`config.mk`:
```
export PLATFORM = ihp-sg13g2
export DESIGN_NAME = uart_rx_axis
export DESIGN_NICKNAME = d
export VERILOG_FILES = /design/src/rtl/uart_rx_axis.sv
export SDC_FILE = /design/constraint.sdc
export NUM_CORES = 1
export LEC_CHECK = 0
export BUFFER_PORTS_ARGS = -buffer_cell sg13g2_buf_2
export CORE_MARGIN = 20
export CORE_UTILIZATION = 50
export DETAILED_ROUTE_END_ITERATION = 8
export HOLD_SLACK_MARGIN = 0.12
export PLACE_DENSITY = 0.71
export SLEW_MARGIN = 30
export SYNTH_ARGS = -nofsm -noshare
export SYNTH_HDL_FRONTEND = slang
export SYNTH_SLANG_ARGS = --single-unit
export TNS_END_PERCENT = 20
```
`constraint.sdc`:
```
create_clock -name aclk -period 2.05 [get_ports aclk]
set_input_delay 0.1025 -clock aclk [delete_from_list [all_inputs] [get_ports aclk]]
set_output_delay 0.1025 -clock aclk [all_outputs]
set_load 0.005 [all_outputs]
```
`src/rtl/uart_rx_axis.sv`:
```
// 8N1 UART receiver with 16x oversampling, presenting bytes on a one-deep AXI4-Stream register.
// Framing errors and dropped bytes (output still full) are flagged with single-cycle pulses.
//
// state   | meaning
// S_IDLE  | line idle, waiting for a low level on rxd_s
// S_START | timing the start bit, verify it mid-bit
// S_DATA  | sampling 8 data bits mid-bit, LSB first
// S_STOP  | sampling the stop bit, deliver / drop / flag the byte
// S_BRK   | line held low after a framing error, wait for it to go high
module uart_rx_axis #(
  parameter int CLK_FREQ  = 100_000_000,
  parameter int BAUD_RATE = 115200,
  parameter int TICK_DIV  = (CLK_FREQ + 8 * BAUD_RATE) / (16 * BAUD_RATE)
) (
  input  logic       aclk,
  input  logic       aresetn,
  input  logic       uart_rxd,
  output logic       rx_byte_tvalid,
  input  logic       rx_byte_tready,
  output logic [7:0] rx_byte_tdata,
  output logic       frame_err,
  output logic       overrun_err
);

  localparam int TW = (TICK_DIV > 1) ? $clog2(TICK_DIV) : 1;
  localparam logic [TW-1:0] TICK_LAST = TW'(TICK_DIV - 1);

  typedef enum logic [2:0] {
    S_IDLE  = 3'd0,
    S_START = 3'd1,
    S_DATA  = 3'd2,
    S_STOP  = 3'd3,
    S_BRK   = 3'd4
  } state_t;

  state_t          state, state_nxt;
  logic            rxd_m, rxd_s;
  logic [TW-1:0]   tick_cnt;
  logic            tick;
  logic [3:0]      samp_cnt;
  logic [2:0]      bit_idx;
  logic [7:0]      shift_reg;
  logic            clr_cnt, clr_samp, shift_en, stop_ok, stop_bad;

  always_ff @(posedge aclk or negedge aresetn) begin
    if (!aresetn) begin
      rxd_m <= 1'b1;
      rxd_s <= 1'b1;
    end else begin
      rxd_m <= uart_rxd;
      rxd_s <= rxd_m;
    end
  end

  // Oversample timer counts down; reloading it on the start edge aligns ticks to the character.
  assign tick = (tick_cnt == '0);

  always_ff @(posedge aclk or negedge aresetn) begin
    if (!aresetn) state <= S_IDLE;
    else          state <= state_nxt;
  end

  always_comb begin
    state_nxt = state;
    clr_cnt   = 1'b0;
    clr_samp  = 1'b0;
    shift_en  = 1'b0;
    stop_ok   = 1'b0;
    stop_bad  = 1'b0;
    case (state)
      S_IDLE: begin
        if (!rxd_s) begin
          state_nxt = S_START;
          clr_cnt   = 1'b1;
        end
      end
      S_START: begin
        if (tick && samp_cnt == 4'd7) begin
          if (rxd_s) begin
            state_nxt = S_IDLE;
          end else begin
            state_nxt = S_DATA;
            clr_samp  = 1'b1;
          end
        end
      end
      S_DATA: begin
        if (tick && samp_cnt == 4'd15) begin
          shift_en = 1'b1;
          if (bit_idx == 3'd7) state_nxt = S_STOP;
        end
      end
      S_STOP: begin
        if (tick && samp_cnt == 4'd15) begin
          if (rxd_s) begin
            stop_ok   = 1'b1;
            state_nxt = S_IDLE;
          end else begin
            stop_bad  = 1'b1;
            state_nxt = S_BRK;
          end
        end
      end
      S_BRK: begin
        if (rxd_s) state_nxt = S_IDLE;
      end
      default: state_nxt = S_IDLE;
    endcase
  end

  always_ff @(posedge aclk or negedge aresetn) begin
    if (!aresetn) begin
      tick_cnt  <= '0;
      samp_cnt  <= 4'd0;
      bit_idx   <= 3'd0;
      shift_reg <= 8'h00;
    end else begin
      if (clr_cnt || tick) tick_cnt <= TICK_LAST;
      else                 tick_cnt <= tick_cnt - 1'b1;

      if (clr_cnt || clr_samp) samp_cnt <= 4'd0;
      else if (tick)           samp_cnt <= samp_cnt + 4'd1;

      if (clr_samp)      bit_idx <= 3'd0;
      else if (shift_en) bit_idx <= bit_idx + 3'd1;

      if (shift_en) shift_reg[bit_idx] <= rxd_s;
    end
  end

  // An accept in the same cycle as a new byte frees the slot, so that byte is not an overrun.
  always_ff @(posedge aclk or negedge aresetn) begin
    if (!aresetn) begin
      rx_byte_tvalid <= 1'b0;
      rx_byte_tdata  <= 8'h00;
      frame_err      <= 1'b0;
      overrun_err    <= 1'b0;
    end else begin
      frame_err   <= stop_bad;
      overrun_err <= stop_ok && rx_byte_tvalid && !rx_byte_tready;
      if (stop_ok && (!rx_byte_tvalid || rx_byte_tready)) begin
        rx_byte_tdata  <= shift_reg;
        rx_byte_tvalid <= 1'b1;
      end else if (rx_byte_tvalid && rx_byte_tready) begin
        rx_byte_tvalid <= 1'b0;
      end
    end
  end

endmodule

```
==> results of run 1 <==
-- final cells by class --
class / instances / share of cell area, %
Sequential cell: 37 / 53.6
Timing Repair Buffer: 26 / 6.86
Clock inverter: 3 / 0.483
Clock buffer: 9 / 3.86
Multi-Input combinational cell: 102 / 33.9
Inverter: 8 / 1.29
-- power by group --
group          internal (W)  switching, W
clock              0.000165      0.000153
combinational     0.0000622     0.0000701
sequential          0.00109     0.0000492
-- per-layer routing --
layer   up-vias  GRT usage (%)  wire [µm]
Metal3       11           7.27       1850
Metal5        -              0         20
Metal1      630              -          -
Metal2      512           11.7       2320
Metal4        2              0         73
-- synth_stat cells (4+ instances only) --
| cell | number | area share (%) |
|---|---|---|
| dfrbpq_1 | 37 | 59 |
| mux2_1 | 16 | 9.5 |
| nand3_1 | 15 | 4.4 |
| a21oi_1 | 9 | 2.7 |
| nor2_1 | 9 | 2.1 |
| inv_1 | 8 | 1.4 |
| nand2_1 | 8 | 1.9 |
| o21ai_1 | 6 | 1.8 |
| and3_1 | 4 | 1.7 |
| nand2b_1 | 4 | 1.2 |
| nand4_1 | 4 | 1.4 |
-- what timing repair did --
item | 4_1_cts | 5_1_grt
hold buffers | 2 | 0
endpoints found under the setup margin | 0 | 0
endpoints found under the hold margin | 3 | 0
setup buffers | 0 | 0
-- cell families after synthesis --
| group | Yosys count | synth area share, % |
|---|---|---|
| AO/OA/AOI/OAI | 21 | 6.81 |
| XOR/XNOR | 5 | 2.37 |
| buffers and inverters | 13 | 3.37 |
| flip-flops | 37 | 59.1 |
| multiplexers | 16 | 9.47 |
| AND/OR/NAND/NOR | 60 | 18.8 |
-- stage by stage --
step	util, %	total power (W)	cell area, µm²	hold slack, ps
floorplan	-	0.00124	3060	153
global placement	54.5	0.00127	3200	184
detailed placement	54.5	0.00128	3200	184
CTS	57.6	0.00161	3380	133
global route	57.6	0.00166	3380	133
finish	57.6	0.00159	3380	139
-- worst paths after layout --
kind | depth (start not counted) | slack, ps | startpoint | endpoint
hold reg to reg | 0 | 200 | rxd_m | rxd_s
hold / removal | 1 | 140 | aresetn | rx_byte_tdata[5]
setup / recovery | 5 | 700 | tick_cnt[0] | rx_byte_tdata[7]
min in group aclk | 0 | 200 | rxd_m | rxd_s
setup reg to reg | 5 | 700 | tick_cnt[0] | rx_byte_tdata[7]
max in group asynchronous | 3 | 1370 | aresetn | samp_cnt[0]
==> impl_summary.txt, run 1 <==
----------------------------------------------------
[Outcome]
  Run status ... finished clean

[Flow run]
  Maxcap violations ... 0

[GRT]
  Congestion Overflow GR ... 0
  Wire length of the first global-routing pass ... 7000 µm
  Pin count of the biggest net entering global routing ... 9
  Overall fraction of global-route tracks in use ... 4.60%
  Antenna violations before repair ... 0
  Number of global-route vias before repair ... ~1.2k

[Floorplan]
  Rows ... 20
  Die outline width ... 118 µm
  Initial core utilization ... a little over half
  Die boundary height ... 118 µm
  Inserted tap cell count ... 0
  Area of the core region ... 5880 µm²
  Area enclosed by the die boundary ... 14,000 µm²
  I/O pin total ... 15

[Placement]
  Post-placement worst setup slack ... 715 ps
  Placed Cells incl. Taps ... 171
  Post-DP HPWL ... ~3200 µm
  Number of input and output port buffers inserted ... 14
  RD Place Congestion ... about 0.48

[Route]
  Count of vias placed by the detailed router ... 1,155
  Post-detailed-route count of antenna-violating nets ... 0
  Routed vias/inst ... between 6 and 7
  Total wirelength of the detailed-routed design ... 4270 µm
  Count of TritonRoute iterations in the first routing pass ... 4
  DR iter-0 viols ... 32
  DRC violations left ... 0
  DR WL/cell ... 23.1 µm

[STA]
  Worst clock skew on the final layout ... roughly 3.2 ps
  Min setup slack post-route ... 702 ps
  Setup TNS after final layout ... 0 ps
  Final setup fails ... 0
  Fin. Hold Viols ... 0
  Final critical path time including I/O delays and setup ... 1350 ps
  Max Slew Vio Count ... 0
  Setup repair after global routing missed its margin ... no
  Period Utilization, post-route ... 65.7%
  Headroom to the max-slew limit ... 89.7%
  Number of max-fanout violations in the final report ... 0
  Worst-margin pin slew ... 258 ps
  Top achievable clock speed ... 742 MHz

[Cells and area]
  Commonest non-fill, non-tap cell in the layout ... dfrbpq_1
  Most used cells in the layout excluding fill and tap cells ... 37 x dfrbpq_1, 16 x mux2_1, 15 x nand3_1
  Final antenna diode count ... 0
  Multi-input logic area ... 1150 µm²
  Register cell area after layout ... 1810 µm²
  Area Overhead vs Synth ... 10.4%
  Net count of the finished layout ... between 150 and 200
  Final cell count without fillers ... roughly 190
  Fillers ... 309
  Share of layout cells above drive strength 1 ... 14.6%

[Power and ir drop]
  Pwr dens ... 471 nW/µm²
  IR drop worst, VDD ... 0.00382 V
  Leakage power ... ~170 nW

[Clocking]
  Post_cts resized ... 0
  TritonCTS clock tree ... done
  Clock buffers created by TritonCTS ... 9
  Register clock-pin slew on the reported worst setup and hold paths ... about 40 ps
  Clock Root Buffer ... buf_4
  H-tree levels ... 3
  CTS Sinks ... 37
  Skew-Pair Late Insertion Delay ... 220 ps
  Deepest clock path buffer count ... 2

[Setup path]
  Cell-by-cell trace of the critical path ... nor4_2, and4_2, nand4_1, buf_1, mux2_1
  Critical path's top delay family ... simple AND/OR/NAND/NOR gates
  Slowest cell on crit path ... and4_2
  CP required ... 2150 ps
  Number of buffer and inverter instances along the worst setup path ... 1
  Launching element type of the critical path ... register
  Arrival @ worst endpoint ... roughly 1400 ps
  Endpoint kind of the worst setup timing path ... register
  Setup Crit Path Kind ... register to register
  Top fanout value on the critical path ... 8
  Critical path's largest stage delay ... 280 ps

[Logic synthesis]
  Number of synthesis warnings ... 1
  Mapped Cells ... 152
  Register bit total from synthesis ... 37
  Seq/Total Area, Yosys ... 59.1%
  Number of unique standard cell types used by synthesis ... 28
  Main synth FF type ... dfrbpq_1
  Synth Net Count ... 156
  Syn Area/Cell ... 20.2 µm²
  Area of the mapped netlist ... 3060 µm²

[Worst hold path]
  Worst hold-check path type ... primary input to async pin

----------------------------------------------------
Note: power is estimated with default switching activity, not from simulation.
==> inputs of run 2 (changes only) <==
Clock period 2.05 ns to 1.37 ns, I/O delays scaled along.
==> run 2 against run 1 <==
Flip-flop and latch count did not move. Utilization is 0.52 points higher. Routed wire length rose by 4.3%. Sequential share of layout area decreased by 0.48 points. Non-clock buffer count rose by 3. Hold slack gained 55 ps. Final cell count rose by 1.6%.
==> impl_summary.txt, run 2 (synthesis gave the netlist of run 1 again) <==
----------------------------------------------------
[Cells and area]
  Most used cells in the layout excluding fill and tap cells ... 37 x dfrbpq_1, 16 x mux2_1, 15 x nand3_1
  Multi-input logic area ... 1150 µm²
  Fillers ... 297
  Share of layout cells above drive strength 1 ... 14.4%
  Final antenna diode count ... 0
  Area Overhead vs Synth ... 11.4%
  Commonest non-fill, non-tap cell in the layout ... dfrbpq_1
  Net count of the finished layout ... 191
  Final cell count without fillers ... 188
  Register cell area after layout ... 1810 µm²

[Setup path]
  Cell-by-cell trace of the critical path ... nor4_2, buf_1, and3_1, buf_1, nand3_1, mux2_1
  Arrival @ worst endpoint ... 1390 ps
  R2r setup slk ... 80 ps
  Crit path top cell by count ... buf_1
  Capture point of the worst path ... shift_reg[6]
  Number of stages on the worst setup path ... 6
  Start point of the critical path ... tick_cnt[1]
  Launching element type of the critical path ... register
  Endpoint kind of the worst setup timing path ... register
  Top fanout value on the critical path ... 8
  Number of buffer and inverter instances along the worst setup path ... 2
  Setup Crit Path Kind ... register to register
  Critical path's top delay family ... simple AND/OR/NAND/NOR gates
  Critical path's largest stage delay ... 200 ps
  R2R Path End ... shift_reg[6]
  Slowest cell on crit path ... dfrbpq_1
  Worst reg-to-reg path cell count ... 6
  CP required ... 1470 ps
  Reg2Reg Launch Point ... tick_cnt[1]

[Floorplan]
  Rows ... 20
  Die outline width ... 118 µm
  I/O pin total ... 15
  Inserted tap cell count ... 0
  Initial core utilization ... 52.1%
  Die boundary height ... about 120 µm
  Area of the core region ... 5880 µm²
  Area enclosed by the die boundary ... 14,000 µm²

[Clocking]
  Clock Root Buffer ... buf_4
  CTS Sinks ... 37
  Register clock-pin slew on the reported worst setup and hold paths ... approximately 40 ps
  Clock buffers created by TritonCTS ... 9
  Skew-Pair Late Insertion Delay ... about 220 ps
  Post_cts resized ... 0
  Deepest clock path buffer count ... 2
  Setup bufs post-CTS ... 0
  TritonCTS clock tree ... done
  H-tree levels ... 3

[Placement]
  Post-DP HPWL ... between 3000 and 4000 µm
  RD Place Congestion ... ~0.48
  Placed Cells incl. Taps ... 173
  Number of input and output port buffers inserted ... 14

[GRT]
  Antenna violations before repair ... 0
  Wire length of the first global-routing pass ... 7240 µm
  Number of global-route vias before repair ... 1,222
  Congestion Overflow GR ... 0
  Overall fraction of global-route tracks in use ... about 4.8%
  Pin count of the biggest net entering global routing ... 9

[STA]
  Top achievable clock speed ... 778 MHz
  Worst clock skew on the final layout ... 3.22 ps
  Max Slew Vio Count ... 0
  Period Utilization, post-route ... around 94%
  Number of max-fanout violations in the final report ... 0
  Setup TNS after final layout ... 0 ps
  Headroom to the max-slew limit ... 89.8%
  Fin. Hold Viols ... 0
  Worst-margin pin slew ... approximately 250 ps
  Final setup fails ... 0
  Final critical path time including I/O delays and setup ... 1290 ps
  Setup repair after global routing missed its margin ... no

[Route]
  Post-detailed-route count of antenna-violating nets ... 0
  Metal3 WL post-DR ... 1830 µm
  Count of TritonRoute iterations in the first routing pass ... 4
  DRC violations left ... 0
  Count of vias placed by the detailed router ... 1,204
  Routed vias/inst ... 6.40
  DR WL/cell ... 23.7 µm
  Total wirelength of the detailed-routed design ... 4450 µm
  Metal4 wire length ... around 73 µm
  DR iter-0 viols ... 55
  Metal2 Wirelength ... approximately 2500 µm

[Outcome]
  Run status ... finished clean

[Power and ir drop]
  Leakage power ... 173 nW
  IR drop worst, VDD ... 0.00430 V
  Pwr dens ... around 710 nW/µm²

[Worst hold path]
  Worst hold-check path type ... register to register

[Flow run]
  Maxcap violations ... 0

----------------------------------------------------
run 2: cell count changes in the layout (fill, tap and decap cells not counted):
cell / delta
buf_1: +2
dlygate4sd3_1: +1
run 2: how the worst min path moves through the flow:
stage	from	end	slack [ps]	cells past startpoint
floorplan	uart_rxd	rxd_m	120	1
global placement	uart_rxd	rxd_m	180	2
detailed placement	uart_rxd	rxd_m	180	2
CTS	rxd_m	rxd_s	200	0
global route	rxd_m	rxd_s	200	0
finish	rxd_m	rxd_s	190	0
run 2: stage by stage:
| stage | util (%) | hold WS (ps) | cell area [µm²] | total power, W | setup slack, ps |
|---|---|---|---|---|---|
| 2_1_floorplan | - | 119 | 3060 | 0.00186 | 266 |
| 3_3_place_gp | 54.8 | 179 | 3220 | 0.00192 | 141 |
| 3_5_place_dp | 54.8 | 178 | 3220 | 0.00193 | 106 |
| 4_1_cts | 58.1 | 196 | 3410 | 0.00243 | 82.8 |
| 5_1_grt | 58.1 | 200 | 3410 | 0.00251 | 0.913 |
| 6_report | 58.1 | 194 | 3410 | 0.00241 | 83.9 |
run 2: power by group:
| group | internal [W] | switching [W] |
|---|---|---|
| clock | 0.000247 | 0.000231 |
| sequential | 0.00164 | 0.0000810 |
| combinational | 0.000102 | 0.000111 |
| total | 0.00199 | 0.000422 |
run 2: routing by layer:
layer	GRT usage [%]	share of wire, %	vias to the layer above
Metal1	-	-	641
Metal4	0	1.6	0
Metal2	12.9	57	535
Metal3	6.89	41	28
Metal5	0	0	-
run 2: final cells by class:
cell class                 instances  area share [%]
clock buffer                       9            3.83
clock inverter                     3           0.478
inverter                           8            1.28
multi-input combinational        102            33.6
sequential                        37            53.1
timing repair buffer              29            7.70
run 2: timing repair:
action / CTS / global route
hold buffers: 3 / 0
endpoints found under the hold margin: 4 / 0
endpoints found under the setup margin: 0 / 0
==> inputs of run 3 (changes only) <==
--- a/config.mk
+++ b/config.mk
@@ -11,2 +11,3 @@
 export DETAILED_ROUTE_END_ITERATION = 8
+export GPL_ROUTABILITY_DRIVEN = 0
 export HOLD_SLACK_MARGIN = 0.12
==> constraint.sdc (replaced) <==
create_clock -name aclk -period 1.37 [get_ports aclk]
set_input_delay 0.274 -clock aclk [delete_from_list [all_inputs] [get_ports aclk]]
set_output_delay 0.274 -clock aclk [all_outputs]
set_load 0.005 [all_outputs]
==> run 3 against run 2 <==
Combinational power down 4%. Global-route usage down 0.15 points. Sequential share of layout area up 0.77 points. Non-clock buffer count down 3. Largest cell class unchanged.
==> impl_summary.txt, run 3 (synthesis gave the netlist of run 1 again) <==
----------------------------------------------------
[Setup path]
  Top fanout value on the critical path ... 8
  Start point of the critical path ... tick_cnt[0]
  R2R Path End ... shift_reg[2]
  Arrival @ worst endpoint ... 1360 ps
  Slowest cell on crit path ... dfrbpq_1
  Endpoint kind of the worst setup timing path ... register
  R2r setup slk ... 110 ps
  Capture point of the worst path ... shift_reg[2]
  Critical path's largest stage delay ... between 200 and 250 ps
  Setup Crit Path Kind ... register to register
  CP required ... between 1000 and 1500 ps
  Launching element type of the critical path ... register
  Worst reg-to-reg path cell count ... 6
  Crit path top cell by count ... buf_1
  Cell-by-cell trace of the critical path ... nor4_2, buf_1, and3_1, buf_1, nand3_1, mux2_1
  Reg2Reg Launch Point ... tick_cnt[0]

[Power and ir drop]
  Pwr dens ... ~700 nW/µm²
  Leakage power ... 175 nW
  IR drop worst, VDD ... between 0.007 and 0.008 V

[Clocking]
  H-tree levels ... 3
  Clock buffers created by TritonCTS ... 9
  Total of hold buffers inserted after clock tree synthesis ... 0
  CTS Sinks ... 37
  Register clock-pin slew on the reported worst setup and hold paths ... around 40 ps
  Clock Root Buffer ... buf_4
  Setup bufs post-CTS ... 0
  TritonCTS clock tree ... done
  Post_cts resized ... 0
  Deepest clock path buffer count ... 2
  Skew-Pair Late Insertion Delay ... 220 ps

[Placement]
  Post-DP HPWL ... ~3200 µm
  Placed cell areas ... 3220 µm²
  Number of input and output port buffers inserted ... 14

[STA]
  Max Slew Vio Count ... 0
  Headroom to the max-slew limit ... 89.8%
  Setup TNS after final layout ... 0 ps
  Worst clock skew on the final layout ... ~2.1 ps
  Final critical path time including I/O delays and setup ... 1260 ps
  Period Utilization, post-route ... 92.0%
  Top achievable clock speed ... roughly 790 MHz
  Fin. Hold Viols ... 0
  Final setup fails ... 0
  Number of max-fanout violations in the final report ... 0
  Setup repair after global routing missed its margin ... no
  Worst-margin pin slew ... 256 ps

[Floorplan]
  Area enclosed by the die boundary ... 14,000 µm²
  Die boundary height ... 118 µm
  Die outline width ... 118 µm
  Area of the core region ... 5880 µm²
  Rows ... 20
  Inserted tap cell count ... 0
  Initial core utilization ... ~52%
  I/O pin total ... 15

[Route]
  Metal3 WL post-DR ... approximately 1800 µm
  Highest layer used for signal routing ... Metal4
  Routed vias/inst ... 6.23
  Metal2 Wirelength ... around 2400 µm
  Total wirelength of the detailed-routed design ... 4250 µm
  DRC violations left ... 0
  Count of vias placed by the detailed router ... 1,153
  DR iter-0 viols ... 62
  Count of TritonRoute iterations in the first routing pass ... 4
  Metal4 wire length ... approximately 130 µm
  Post-detailed-route count of antenna-violating nets ... 0
  DR WL/cell ... 22.9 µm

[Cells and area]
  Final antenna diode count ... 0
  Most used cells in the layout excluding fill and tap cells ... 37 x dfrbpq_1, 16 x mux2_1, 15 x nand3_1
  Commonest non-fill, non-tap cell in the layout ... dfrbpq_1
  Share of layout cells above drive strength 1 ... 14.6%
  Area of all placed cells without fillers ... about 3400 µm²
  Area Overhead vs Synth ... 9.83%
  Net count of the finished layout ... roughly 190
  Core occupancy in the finished layout ... between 50% and 60%

[GRT]
  Wire length of the first global-routing pass ... 6890 µm
  Congestion Overflow GR ... 0
  Antenna violations before repair ... 0
  Number of global-route vias before repair ... 1,190
  Overall fraction of global-route tracks in use ... 4.60%
  Pin count of the biggest net entering global routing ... 9

[Outcome]
  Run status ... finished clean

[Worst hold path]
  Worst hold-check path type ... primary input to register

[Flow run]
  Maxcap violations ... 0

----------------------------------------------------
## run 3: layout make-up
type	count	area [µm²]
fillers	308	2510
flip-flops and latches	37	1810
multi-input cells	102	1150
repair buffers	26	214
clock buffers	9	131
inverters	8	43.5
clock inverters	3	16.3
## run 3: worst min path at each step
stage / endpoint / startpoint / cells past startpoint / slack (ps)
floorplan: rxd_s / rxd_m / 0 / 180
global placement: rxd_s / rxd_m / 0 / 180
detailed placement: rxd_s / rxd_m / 0 / 180
CTS: rxd_m / uart_rxd / 2 / 140
global route: rxd_m / uart_rxd / 2 / 130
finish: rxd_m / uart_rxd / 2 / 160
## run 3: layer usage
layer | track usage, % | vias up
Metal3 | 6.73 | 30
Metal2 | 12.3 | 485
Metal5 | 0 | -
Metal4 | 0.171 | 0
Metal1 | - | 638
## run 3: metrics by stage
step                power, W  setup WS, ps  cells  hold slack (ps)
detailed placement   0.00193           119    173              184
finish               0.00240           110    185              157
global route         0.00249          39.3    185              134
CTS                  0.00242           101    185              142
floorplan            0.00186           266    152              184
global placement     0.00192           150    173              184
## run 3: power by group
group	switching (W)	internal (W)	total, W
Sequential	0.0000735	0.00164	0.00171
Combinational	0.000107	0.0000970	0.000204
Clock	0.000233	0.000247	0.000480
## run 3: worst max-delay path: cells and delay by family (launching register included)
| kind | cells | cell delay [ps] |
|---|---|---|
| and+or+nand+nor | 3 | 460 |
| muxes | 1 | 160 |
| DFF | 1 | 210 |
| buffers and inverters | 2 | 300 |
